## src/rtl/seq_detect_ctrl.sv

```systemverilog
// seq_detect_ctrl: configurable serial pattern detector with a run sequencer.
// A loadable pattern of 1..PW bits is compared against the most recent
// qualified serial bits. Matches may overlap and are counted with saturation.
// A non-zero threshold ends the run automatically when the count reaches it.
module seq_detect_ctrl #(
  parameter int PW = 8,
  parameter int CW = 8
) (
  input  logic                  clk,
  input  logic                  res,
  input  logic                  cfg_we,
  input  logic [PW-1:0]         cfg_pat,
  input  logic [$clog2(PW):0]   cfg_len,
  input  logic [CW-1:0]         cfg_thresh,
  input  logic                  start,
  input  logic                  stop,
  input  logic                  din,
  input  logic                  din_vld,
  output logic                  busy,
  output logic                  match,
  output logic [CW-1:0]         match_cnt,
  output logic                  done,
  output logic                  cfg_err
);

  localparam int LW = $clog2(PW) + 1;

  typedef enum logic [1:0] {
    ST_IDLE = 2'd0,
    ST_RUN  = 2'd1,
    ST_DONE = 2'd2
  } state_t;

  state_t          r_state;
  logic [PW-1:0]   r_pat;
  logic [LW-1:0]   r_len;
  logic [CW-1:0]   r_thresh;
  // Only PW-1 stored bits are needed: the incoming bit supplies the newest one.
  logic [PW-2:0]   r_hist;
  logic [LW-1:0]   r_fill;

  logic            w_len_ok;
  logic [PW-1:0]   w_shift;
  logic [PW-1:0]   w_mask;
  logic [LW:0]     w_fill_p1;
  logic            w_hit;
  logic [CW-1:0]   w_cnt_inc;
  logic [LW-1:0]   w_fill_inc;

  assign w_len_ok   = (cfg_len != {LW{1'b0}}) && (cfg_len <= LW'(PW));
  assign w_shift    = {r_hist, din};
  assign w_fill_p1  = {1'b0, r_fill} + (LW+1)'(1);
  assign w_hit      = (w_fill_p1 >= {1'b0, r_len}) &&
                      (((w_shift ^ r_pat) & w_mask) == {PW{1'b0}});
  assign w_cnt_inc  = (match_cnt == {CW{1'b1}}) ? match_cnt : (match_cnt + CW'(1));
  assign w_fill_inc = (r_fill == LW'(PW)) ? r_fill : (r_fill + LW'(1));

  // Compare mask: ones in the low r_len positions, upper pattern bits ignored.
  always_comb begin
    w_mask = {PW{1'b0}};
    for (int i = 0; i < PW; i++) begin
      w_mask[i] = (LW'(i) < r_len);
    end
  end

  // Controller: config loading, run sequencing, shifting, matching and counting.
  always_ff @(posedge clk) begin
    if (!res) begin
      r_state   <= ST_IDLE;
      r_pat     <= {PW{1'b0}};
      r_len     <= LW'(1);
      r_thresh  <= {CW{1'b0}};
      r_hist    <= {(PW-1){1'b0}};
      r_fill    <= {LW{1'b0}};
      busy      <= 1'b0;
      match     <= 1'b0;
      match_cnt <= {CW{1'b0}};
      done      <= 1'b0;
      cfg_err   <= 1'b0;
    end else begin
      match   <= 1'b0;
      cfg_err <= 1'b0;

      // Config is only accepted outside a run and with a legal length.
      if (cfg_we) begin
        if ((r_state != ST_RUN) && w_len_ok) begin
          r_pat    <= cfg_pat;
          r_len    <= cfg_len;
          r_thresh <= cfg_thresh;
        end else begin
          cfg_err  <= 1'b1;
        end
      end

      case (r_state)
        ST_IDLE, ST_DONE: begin
          if (start) begin
            r_hist    <= {(PW-1){1'b0}};
            r_fill    <= {LW{1'b0}};
            match_cnt <= {CW{1'b0}};
            done      <= 1'b0;
            busy      <= 1'b1;
            r_state   <= ST_RUN;
          end
        end
        ST_RUN: begin
          if (stop) begin
            busy    <= 1'b0;
            r_state <= ST_IDLE;
          end else if (din_vld) begin
            r_hist <= w_shift[PW-2:0];
            r_fill <= w_fill_inc;
            if (w_hit) begin
              match     <= 1'b1;
              match_cnt <= w_cnt_inc;
              if ((r_thresh != {CW{1'b0}}) && (w_cnt_inc == r_thresh)) begin
                done    <= 1'b1;
                busy    <= 1'b0;
                r_state <= ST_DONE;
              end
            end
          end
        end
        default: begin
          busy    <= 1'b0;
          r_state <= ST_IDLE;
        end
      endcase
    end
  end

endmodule

```

## config.mk

```make
export PLATFORM = asap7
export DESIGN_NAME = seq_detect_ctrl
export DESIGN_NICKNAME = d
export VERILOG_FILES = /design/src/rtl/seq_detect_ctrl.sv
export SDC_FILE = /design/constraint.sdc
export NUM_CORES = 1
export LEC_CHECK = 0
export CORE_ASPECT_RATIO = 1.1
export CORE_MARGIN = 1
export CORE_UTILIZATION = 60
export CORNER = BC
export CTS_BUF_LIST = BUFx8_ASAP7_75t_R
export DETAILED_ROUTE_END_ITERATION = 6
export DONT_BUFFER_PORTS = 1
export GPL_TIMING_DRIVEN = 0
export PLACE_DENSITY = 0.83
export SYNTH_ARGS = -nofsm -noshare
export SYNTH_HDL_FRONTEND = slang
export SYNTH_SLANG_ARGS = --single-unit
```

## constraint.sdc

```tcl
# times in ps, capacitances in fF
create_clock -name clk -period 330 [get_ports clk]
set_input_delay 49.5 -clock clk [delete_from_list [all_inputs] [get_ports clk]]
set_output_delay 49.5 -clock clk [all_outputs]
set_load 5 [all_outputs]
```

=== Word level (Yosys, flattened, before mapping) ===
Index checks and enable logic that the tools add are counted.
Widths: inputs -> output; s select.

* Flip-flop bits (word level): 45
* Output and inout port bits: 12

* Add/subtract/negate cells: 3
* Order comparisons: 10
* Equality and inequality tests: 15
* Mux-type cells: 35
* Bitwise logic cells: 5
* Reduce and logical (&&, ||, !) cells: 18

{| class="wikitable"
|+ Operator list
! cell !! count
|-
| $mux 8 || 5
|-
| $mux 7 || 3
|-
| $lt 3x4->1 const A || 4
|-
| $mux 4 || 4
|-
| $pmux 8 s2 || 1
|-
| $pmux 7 s2 || 1
|-
| $mux 1 || 12
|-
| $ne 2x2->1 const B || 6
|-
| $mux 2 || 5
|-
| $reduce_and 5->1 || 2
|-
| $ne 3x3->1 const B || 3
|-
| $add 8x1->8 const B || 1
|-
| $and 8x8->8 || 1
|-
| $eq 8x8->1 || 1
|-
| $eq 8x8->1 const B || 1
|-
| $logic_not 8->1 || 1
|-
| $lt 1x4->1 const A || 2
|-
| $lt 2x4->1 const A || 2
|-
| $pmux 4 s2 || 1
|-
| $reduce_and 4->1 || 2
|-
| $reduce_bool 8->1 || 1
|-
| $xor 8x8->8 || 1
|-
| $reduce_and 6->1 || 1
|-
| $add 4x1->5 const B || 1
|-
| other kinds (17) || 24
|}

=== Logic depth before layout (Yosys ltp) ===
Gate-level depths: netlist of the first run.

* Depth in word-level cells: 9
* Mapped depth: 9

=== Worst setup path before layout of the first run ===
Ideal clock, no wire load.

* Path kind: register to register
* From: reg match_cnt[0]
* To: reg done
* Library setup time: 14.9 ps
* Arrival: 232.4 ps
* Required time: 315.1 ps
* Path slack: 82.7 ps
* Cell stages (with the launch flop): 10
* Clock period less this slack: 247.3 ps
* Cell sequence: DFFHQNx1 -> BUFx6f -> OR5x1 -> BUFx6f -> OR4x1 -> OA21x2 -> XOR2x2 -> AND5x2 -> AO32x1 -> AND2x4

* Cells in the longest elaborated chain, start to end: 6

{| class="wikitable"
|+ RTL lines
! what !! RTL line !! source
|-
| start: declaration || 21 || <nowiki>output logic [CW-1:0] match_cnt,</nowiki>
|-
| start signal: assignment || 77 || <nowiki>match_cnt <= {CW{1'b0}};</nowiki>
|-
| start signal: assignment || 100 || <nowiki>match_cnt <= {CW{1'b0}};</nowiki>
|-
| start signal: assignment || 115 || <nowiki>match_cnt <= w_cnt_inc;</nowiki>
|-
| $add 8x1->8 / $eq 8x8->1 (equally long branches) || 55 || <nowiki>assign w_cnt_inc = (match_cnt == {CW{1'b1}}) ? match_cnt : (match_cnt + CW'(1));</nowiki>
|-
| $mux 8 * || 55 ||
|-
| $eq 8x8->1 * || 116 || <nowiki>if ((r_thresh != {CW{1'b0}}) && (w_cnt_inc == r_thresh)) begin</nowiki>
|-
| $logic_and 1x1->1 * || 116 ||
|-
| $ne 2x2->1 (no source line) * || -- ||
|-
| $reduce_and 6->1 (no source line) * || -- ||
|-
| end signal: assignment || 78 || <nowiki>done <= 1'b0;</nowiki>
|-
| end signal: assignment || 101 || <nowiki>done <= 1'b0;</nowiki>
|-
| end signal: assignment || 117 || <nowiki>done <= 1'b1;</nowiki>
|-
| end: declaration || 22 || <nowiki>output logic done,</nowiki>
|}

Every way passes the cells marked *; elsewhere a longest branch is shown, timed or not.
A chain may end at the register's enable or synchronous reset.

=== Final worst setup path of the first run ===
Same ends and word-level chain as after synthesis.

==> impl_metrics.yaml, run 1 <==
synthesis:
  synth_top_cell_area_share_pct: 33.9
  syn_area_um2: 37.8
  synth_fp_nets: 316
  synth_cells: 289
  synth_top_cell_by_area: "DFFHQNx1"
  ys_ff_latch: 44
  synth-seq-area-share_pct: 33.9
  synth_area_leaders: "DFFHQNx1 (34%), OA211x2 (8.9%), XNOR2x2 (6.4%)"
  syn_avg_cell_area_um2: 0.131
  ys.warnings.count: 1
  synth.distinct_cells: 33
power_and_ir_drop:
  leakagePower_nw: 26.4
  power.total_w: 0.000483
  ir_drop_v: 0.00347
  powerDensity_nw_per_um2: 11900
floorplan:
  rows: 30
  core-area_um2: 60.8
  boundaryPins: 39
  die_h_um: 10.3
  die_area_um2: 98.8
  dieWidth_um: 9.57
  start_util_pct: 62.2
routing:
  ant_nets: 0
  avgRoutedWirePerCell_um: 1.99
  wl_um: 711
  drtIter0Drc: 57
  vias: 2612
  dr.pass1.iters: 4
  drc: 0
  via_per_inst: 7.32
finish:
  fin_util_pct: 67.0
  layout_common_cells: "DFFHQNx1 (44), OA211x2 (29), NAND2x1 (26)"
  fin_area_um2: 40.7
  nets: 323
  fill_cells: 318
  diodes: 0
  layout-drive-gt1-share_pct: 39.7
  fin_cells: 357
  layout.cells.most_common: "DFFHQNx1"
  synthToLayoutAreaGrowth_pct: 7.67
sta:
  finalCritPeriodShare_pct: 77.3
  worst_slew_pin_slew_ps: 60.8
  fmax_ghz: 3.92
  clock_skew_ps: 2.51
  hold_viol: 0
  slew_headroom_pct: 81.0
  finalSetupViolations: 0
  slew_viol_final: 0
  tns_ps: 0
  rsz0062_at_grt: "no"
  timing.final.crit_period_ps: 255
global_routing:
  grt_start_max_net_pins: 16
  grt-ovfl-total: 0
  grt_use_total_pct: 8.81
  grt_pass1_vias: 2514
  grt_pass1_wl_mm: 1.13
critical_path:
  worst_path_largest_cell_delay_ps: 38
  critPathSlowestCell: "DFFHQNx1"
  critical_path_arrival_ps: 285
  end_kind: "flop"
  path_cells: "BUFx6f > OR5x1 > BUFx6f > OR4x1 > OA21x2 > XOR2x2 > AND5x2 > AO32x1 > AND2x4"
  cpMostUsedCell: "BUFx6f"
  crit_path_max_fanout: 9
  path_buf_inv: 2
  start_kind: "flop"
  required_ps: 360
  path_delay_family: "simple AND/OR/NAND/NOR gates"
  worstSetupPathType: "flop to flop"
clocking:
  insertion_delay_ps: 38
  numCtsBuffers: 5
  cts_setup_buffers: 0
  post_cts_resize_count: 0
  holdBufCountCts: 0
  cts_buffer_depth: 2
  cts_sinks: 44
  cts_max_level: 2
  ctsRootBufferMaster: "BUFx8"
  cts_tree: "built"
  clk_pin_slew_ps: 14
placement:
  placed_area_um2: 39.6
  dpl.cell_count: 349
  portBuffers: 0
  dpl.hpwl_um: 539
  globalplace.congestion: 0.576
job:
  cap_violations: 0
run_status:
  status: "finished clean"
hold_path:
  min_path_type: "primary input to flop"
state kept, by name (all words and copies together) (netlist names):
register,cells
cfg_err,1
done,1
match,1
match_cnt,8
r_fill,4
r_hist,7
r_len,4
r_pat,8
r_state,2
r_thresh,8
worst paths after layout:
| path | startpoint | to | slack, ps | depth (start not counted) |
|---|---|---|---|---|
| worst max register to register | match_cnt[0]$_SDFFE_PN0P_ | done$_SDFFE_PN0P_ | 75 | 9 |
| worst min-delay path | cfg_pat[3] | r_pat[3]$_SDFFE_PN0P_ | 20 | 1 |
| worst min register to register | r_hist[3]$_SDFFE_PN0P_ | r_hist[3]$_SDFFE_PN0P_ | 50 | 2 |
| worst max-delay path | match_cnt[0]$_SDFFE_PN0P_ | done$_SDFFE_PN0P_ | 75 | 9 |
cells by family after synthesis:
logic type,share of synthesized area (%)
xor+xnor,7.63
compound gates,27.3
flops,33.9
simple gates,23.7
fa+ha+maj,0.347
buf+inv,7.09
report_power, final:
part	internal (W)	total (W)	switching [W]
clock	0.0000754	0.000153	0.0000778
combinational	0.0000518	0.000105	0.0000531
sequential	0.000216	0.000225	0.00000905
total	0.000343	0.000483	0.000140
through the flow:
| step | hold WS [ps] | worst slack, ps |
|---|---|---|
| 2_1_floorplan | 47.8 | 82.7 |
| 3_3_place_gp | 49.9 | 74.5 |
| 3_5_place_dp | 49.8 | 73.5 |
| 4_1_cts | 19.9 | 76.1 |
| 5_1_grt | 17.4 | 68.9 |
| 6_report | 19.9 | 75.0 |
layout make-up:
class | count | area [um^2] | share of cell area (%)
sequential | 44 | 12.8 | 31.5
multi-input combinational | 203 | 22.3 | 54.8
inverter | 21 | 0.933 | 2.29
buffer | 21 | 1.75 | 4.30
tap | 60 | 1.75 | 4.30
clock buffer | 5 | 0.875 | 2.15
clock inverter | 3 | 0.277 | 0.680
Yosys cell counts:
library cell	n
OR2x2	2
AO32x1	6
MAJx2	1
XNOR2x2	15
AO211x2	2
AOI21x1	6
XOR2x2	3
NOR3x1	1
AND2x4	1
AND5x2	2
AO221x1	1
AO31x2	1
OA22x2	2
BUFx2	18
NOR2x2	1
OR4x1	5
AOI22x1	2
OAI21x1	9
NOR2x1	8
AND4x2	1
OA211x2	29
OR3x1	13
AND4x1	8
OA21x2	11
AO21x1	22
INVx2	1
OR5x1	1
AND3x1	7
INVx1	20
AND2x2	17
DFFHQNx1	44
NAND2x1	26
BUFx6f	3
layer usage:
layer	global-route usage (%)	wire [um]	up-vias	part of all wire [%]
M1	-	-	1038	-
M2	18.1	244	1384	34
M3	18.1	353	166	50
M4	3.70	81	24	11
M5	2.83	31	0	4.4
M6	0	0	0	0
M7	0	0	-	0
(Power assumes the default switching activity.)
==> run 2, diff against run 1 <==
--- a/config.mk
+++ b/config.mk
@@ -7,13 +7,13 @@
 export LEC_CHECK = 0
 export CORE_ASPECT_RATIO = 1.1
 export CORE_MARGIN = 1
-export CORE_UTILIZATION = 60
+export CORE_UTILIZATION = 59
 export CORNER = BC
 export CTS_BUF_LIST = BUFx8_ASAP7_75t_R
 export DETAILED_ROUTE_END_ITERATION = 6
 export DONT_BUFFER_PORTS = 1
 export GPL_TIMING_DRIVEN = 0
-export PLACE_DENSITY = 0.83
+export PLACE_DENSITY = 0.85
 export SYNTH_ARGS = -nofsm -noshare
 export SYNTH_HDL_FRONTEND = slang
 export SYNTH_SLANG_ARGS = --single-unit
==> constraint.sdc (replaced) <==
# times in ps, capacitances in fF
create_clock -name clk -period 220 [get_ports clk]
set_input_delay 33 -clock clk [delete_from_list [all_inputs] [get_ports clk]]
set_output_delay 33 -clock clk [all_outputs]
set_load 5 [all_outputs]
==> impl_metrics.yaml, run 2 (synthesis gave the netlist of run 1 again) <==
placement:
  dpl.cell_count: 349
  portBuffers: 0
  dpl.hpwl_um: 551
  globalplace.congestion: 0.569
critical_path:
  path_delay_family: "simple AND/OR/NAND/NOR gates"
  end_kind: "flop"
  path_buf_inv: 1
  worstSetupPathType: "flop to flop"
  path_cells: "OR5x1 > BUFx6f > OR4x1 > OA21x2 > XOR2x2 > AND5x2 > AO32x1 > AND2x4"
  required_ps: 250
  critical_path_arrival_ps: 265
  critPathSlowestCell: "DFFHQNx2"
  crit_path_max_fanout: 7
  worst_path_largest_cell_delay_ps: 45
  start_kind: "flop"
clocking:
  cts_tree: "built"
  holdBufCountCts: 0
  clk_pin_slew_ps: 15
  cts_buffer_depth: 2
  cts_sinks: 44
  numCtsBuffers: 5
  cts_max_level: 2
  insertion_delay_ps: 37
  ctsRootBufferMaster: "BUFx8"
power_and_ir_drop:
  p_clk_share_pct: 32.4
  ir_drop_v: 0.00418
  p_int_w: 0.000536
  p_sw_w: 0.000206
  powerDensity_nw_per_um2: 17700
  power.share.combinational_pct: 22.2
  leakagePower_nw: 28.1
  pwr-share-seq_pct: 45.4
  switching_share_pct: 27.8
finish:
  largestRegisters: "match_cnt x8, r_pat x8, r_thresh x8"
  synthToLayoutAreaGrowth_pct: 11.0
  nets: 332
  layout-drive-gt1-share_pct: 43.8
  diodes: 0
  layout.cells.most_common: "DFFHQNx1"
  fin_cells: 366
  fill_cells: 333
  layout_common_cells: "DFFHQNx1 (40), OA211x2 (29), NAND2x1 (25)"
global_routing:
  grt_pass1_vias: 2470
  grt-ovfl-total: 0
  grt_pass1_wl_mm: 1.14
  grt_use_total_pct: 8.96
  grt_start_max_net_pins: 15
routing:
  avgRoutedWirePerCell_um: 1.98
  via_per_inst: 7.42
  drtIter0Drc: 63
  dr.pass1.iters: 4
  vias: 2715
  wl_um: 724
  drc: 0
  ant_nets: 0
floorplan:
  start_util_pct: 61.8
  rows: 30
  boundaryPins: 39
  core-area_um2: 61.2
  die_h_um: 10.4
  die_area_um2: 100
  dieWidth_um: 9.63
job:
  cap_violations: 0
sta:
  finalSetupViolations: 2
  fmax_ghz: 4.25
  hold_slack_ps: 3.37
  hold_viol: 0
  worst_slew_pin_slew_ps: 64.1
  timing.final.crit_period_ps: 235
  slew_headroom_pct: 80.0
  worst_slack_ps: -15.1
  clock_skew_ps: 2.59
  finalCritPeriodShare_pct: 107
  rsz0062_at_grt: "yes"
  slew_viol_final: 0
run_status:
  violations: "setup timing"
  status: "finished with violations"
hold_path:
  min_path_type: "primary input to flop"
[run 2: cell count changes in the layout (fill, tap and decap cells not counted), moves of 4 or more]
cell / change
BUFx3: +15
BUFx2: -6
DFFHQNx1: -4
DFFHQNx2: +4
[run 2: timing repair]
action                     in CTS  in global routing
setup endpoints to repair      20                 14
pin swaps                       1                  4
gates cloned                    0                  0
setup buffers                   5                  5
gates resized for setup         7                  6
[run 2: area by class of cell]
cell class	instances	area, um^2	share of cell area (%)
multi-input cells	203	22.6	53.7
flip-flops and latches	44	12.9	30.7
clock buffers	6	1.05	2.50
inverters	21	0.948	2.26
well taps	60	1.75	4.17
repair buffers	10	0.933	2.22
clock inverters	2	0.175	0.417
plain buffers	20	1.69	4.03
[run 2: final timing paths]
| path | from | endpoint | depth (start not counted) | slack [ps] |
|---|---|---|---|---|
| min reg2reg | r_hist[6]$_SDFFE_PN0P_ | r_hist[6]$_SDFFE_PN0P_ | 2 | 50 |
| min | cfg_pat[6] | r_pat[6]$_SDFFE_PN0P_ | 1 | 3 |
| max reg2reg | match_cnt[1]$_SDFFE_PN0P_ | done$_SDFFE_PN0P_ | 8 | -15 |
| max | match_cnt[1]$_SDFFE_PN0P_ | done$_SDFFE_PN0P_ | 8 | -15 |
[run 2: power by group through the flow]
stage / sequential [W] / clock [W] / combinational [W]
5_1_grt: 0.000338 / 0.000252 / 0.000169
3_5_place_dp: 0.000347 / 0 / 0.000157
3_3_place_gp: 0.000347 / 0 / 0.000155
6_report: 0.000337 / 0.000241 / 0.000164
4_1_cts: 0.000337 / 0.000242 / 0.000161
2_1_floorplan: 0.000345 / 0 / 0.000144
[run 2: per-layer routing]
layer | wire length (um) | vias up | GRT usage (%)
M7 | 0 | - | 0
M4 | 72 | 38 | 3.53
M5 | 39 | 2 | 3.17
M2 | 261 | 1454 | 19.2
M1 | - | 1055 | -
M6 | 0 | 0 | 0
M3 | 350 | 166 | 17.8
[run 2: through the flow]
step	area, um^2	total power [W]	setup WS [ps]	util, %	setup TNS [ps]
2_1_floorplan	37.9	0.000489	-16.0	-	-31.7
3_3_place_gp	39.6	0.000502	-23.7	64.7	-224
3_5_place_dp	39.6	0.000504	-24.9	64.7	-270
4_1_cts	41.6	0.000740	-15.0	67.9	-28.7
5_1_grt	42.0	0.000759	-19.5	68.6	-42.7
6_report	42.0	0.000742	-15.1	68.6	-28.7
[run 2: worst reg2reg max path, stage delays in order (launching register included)]
cell and delay [ps]:
DFFHQNx2 45, OR5x1 37, BUFx6f 16, OR4x1 31, OA21x2 15, XOR2x2 24, AND5x2 25, AO32x1 21
AND2x4 15
==> run 3, diff against run 2 <==
--- a/config.mk
+++ b/config.mk
@@ -5,6 +5,7 @@
 export SDC_FILE = /design/constraint.sdc
 export NUM_CORES = 1
 export LEC_CHECK = 0
+export ABC_AREA = 1
 export CORE_ASPECT_RATIO = 1.1
 export CORE_MARGIN = 1
 export CORE_UTILIZATION = 59
@@ -14,6 +15,7 @@
 export DONT_BUFFER_PORTS = 1
 export GPL_TIMING_DRIVEN = 0
 export PLACE_DENSITY = 0.85
+export SETUP_SLACK_MARGIN = 15.0
 export SYNTH_ARGS = -nofsm -noshare
 export SYNTH_HDL_FRONTEND = slang
 export SYNTH_SLANG_ARGS = --single-unit
==> impl_metrics.yaml, run 3 <==
global_routing:
  grt_pass1_vias: 2766
  grt_start_max_net_pins: 15
  grt_use_total_pct: 9.54
  grt-ovfl-total: 0
  grt_pass1_wl_mm: 1.30
finish:
  fill_cells: 319
  nets: 424
  synthToLayoutAreaGrowth_pct: 19.0
  regArea_um2: 12.8
  layout.cells.most_common: "INVx1"
  largestRegisters: "match_cnt x8, r_pat x8, r_thresh x8"
  multiInputGateArea_um2: 24.8
  fin_util_pct: 72.2
  layout-drive-gt1-share_pct: 41.0
  diodes: 0
  fin_area_um2: 49.5
  layout_common_cells: "INVx1 (49), DFFHQNx1 (43), NAND2x1 (39)"
synthesis:
  ys.warnings.count: 1
  syn_area_um2: 41.6
  synth_fp_nets: 370
  syn_avg_cell_area_um2: 0.121
  ys_ff_latch: 44
  synth_area_leaders: "DFFHQNx1 (31%), NAND2x1 (8.4%), OAI21x1 (8.4%)"
  synth_top_cell_by_area: "DFFHQNx1"
  ys_async_sr_fraction_pct: 0
  synth_flop_cell: "DFFHQNx1"
  synth.distinct_cells: 29
  synth_top_cell_area_share_pct: 30.8
  synthTopCellsByCount: "INVx1 (55), DFFHQNx1 (44), NAND2x1 (40)"
  synth.most_common_cell: "INVx1"
  synth_cells: 343
  synth-seq-area-share_pct: 30.8
clocking:
  clk_pin_slew_ps: 15
  insertion_delay_ps: 38
  ctsRootBufferMaster: "BUFx8"
  numCtsBuffers: 5
  cts_sinks: 44
  cts_buffer_depth: 2
  cts_max_level: 2
  cts_tree: "built"
job:
  cap_violations: 0
floorplan:
  boundaryPins: 39
  rows: 32
  start_util_pct: 60.7
  dieWidth_um: 10.0
  die_h_um: 10.8
  die_area_um2: 108
  core-area_um2: 68.6
sta:
  hold_viol: 0
  timing.final.crit_period_ps: 214
  finalCritPeriodShare_pct: 97.4
  fmax_ghz: 4.67
  slew_headroom_pct: 83.9
  finalSetupViolations: 0
  rsz0062_at_grt: "yes"
  worst_slack_ps: 5.80
  clock_skew_ps: 2.64
  slew_viol_final: 0
  hold_slack_ps: 2.68
  worst_slew_pin_slew_ps: 51.7
power_and_ir_drop:
  ir_drop_v: 0.00561
  leakagePower_nw: 32.9
  power.total_w: 0.000982
  p_int_w: 0.000646
  p_sw_w: 0.000336
  power.share.combinational_pct: 38.0
  powerDensity_nw_per_um2: 19800
  pwr-share-seq_pct: 37.3
  p_clk_share_pct: 24.7
  switching_share_pct: 34.2
placement:
  globalplace.congestion: 0.547
  portBuffers: 0
  dpl.hpwl_um: 575
  dp_slack_ps: -14.3
  placed_area_um2: 43.7
critical_path:
  worstSetupPathType: "flop to flop"
  start_kind: "flop"
  required_ps: 247
  end_kind: "flop"
  crit_path_max_fanout: 7
  critical_path_arrival_ps: 241
run_status:
  status: "finished clean"
routing:
  via_per_inst: 6.45
  avgRoutedWirePerCell_um: 1.76
  dr.pass1.iters: 3
  drc: 0
  drtIter0Drc: 55
  wl_um: 815
  vias: 2979
  ant_nets: 0
hold_path:
  min_path_type: "primary input to flop"
[run 3: changes by cell type in the layout (fill, tap and decap cells not counted), moves of 15 or more]
| cell | delta |
|---|---|
| OAI21x1 | +21 |
| AND2x2 | -15 |
| INVx1 | +29 |
| NOR2x1 | +19 |
[run 3: repair_timing]
action | CTS | global route
setup buffers | 25 | 9
hold buffers | 12 | 0
cloned | 1 | 0
pin swaps | 13 | 14
setup endpoints to repair | 27 | 15
hold endpoints to repair | 12 | 0
resized for setup | 6 | 10
[run 3: area by class of cell]
class                           instances  share of cell area (%)
Tap cell                               64                    3.77
Buffer                                 15                    3.15
Clock buffer                            6                    2.12
Timing Repair Buffer                   47                    8.72
Multi-Input combinational cell        223                    50.1
Inverter                               61                    5.83
Clock inverter                          2                   0.353
Sequential cell                        44                    25.9
[run 3: final timing paths]
kind	startpoint	end	slack [ps]	cells after the start
hold / removal	cfg_pat[4]	r_pat[4]$_SDFFE_PN0P_	3	1
hold reg to reg	done$_SDFFE_PN0P_	done$_SDFFE_PN0P_	37	1
setup reg to reg	match_cnt[1]$_SDFFE_PN0P_	r_state[1]$_SDFFE_PN0P_	6	11
setup / recovery	match_cnt[1]$_SDFFE_PN0P_	r_state[1]$_SDFFE_PN0P_	6	11
[run 3: per-layer routing]
metal / wire (um) / vias to the layer above / global-route usage (%)
M1: - / 1202 / -
M2: 298 / 1590 / 19.8
M3: 421 / 168 / 20.9
M4: 80 / 19 / 3.45
M5: 14 / 0 / 1.73
M6: 0 / 0 / 0
M7: 0 / - / 0
[run 3: logic make-up after synthesis]
| family | Yosys count | share of synthesized area [%] |
|---|---|---|
| buffers and inverters | 76 | 9.78 |
| adder cells (fa/ha/maj) | 1 | 0.315 |
| XOR/XNOR | 20 | 7.71 |
| AND/OR/NAND/NOR | 95 | 23.2 |
| flip-flops | 44 | 30.8 |
| AO/OA/AOI/OAI | 107 | 28.2 |
[run 3: worst max-delay path: stages (launching register included)]
cell      delay (ps)
DFFHQNx1          45
NOR2x2            16
BUFx6f            16
NAND3x2           15
OAI21x1           19
XNOR2x2           31
INVx2              6
NAND2x1            7
NOR2x1             9
NAND2x1            9
OR2x2             18
AOI21x1            9
[run 3: stage by stage]
step	instances	TNS (ps)
floorplan	343	-0.195
global placement	407	-25.2
detailed placement	407	-36.2
CTS	453	0
global route	462	-1.03
finish	462	0
[run 3: power groups by stage]
stage	Clock [W]	Sequential, W	Combinational, W
CTS	0.000242	0.000366	0.000359
global placement	0	0.000378	0.000313
finish	0.000242	0.000366	0.000373
floorplan	0	0.000377	0.000295
global route	0.000250	0.000368	0.000387
detailed placement	0	0.000379	0.000317
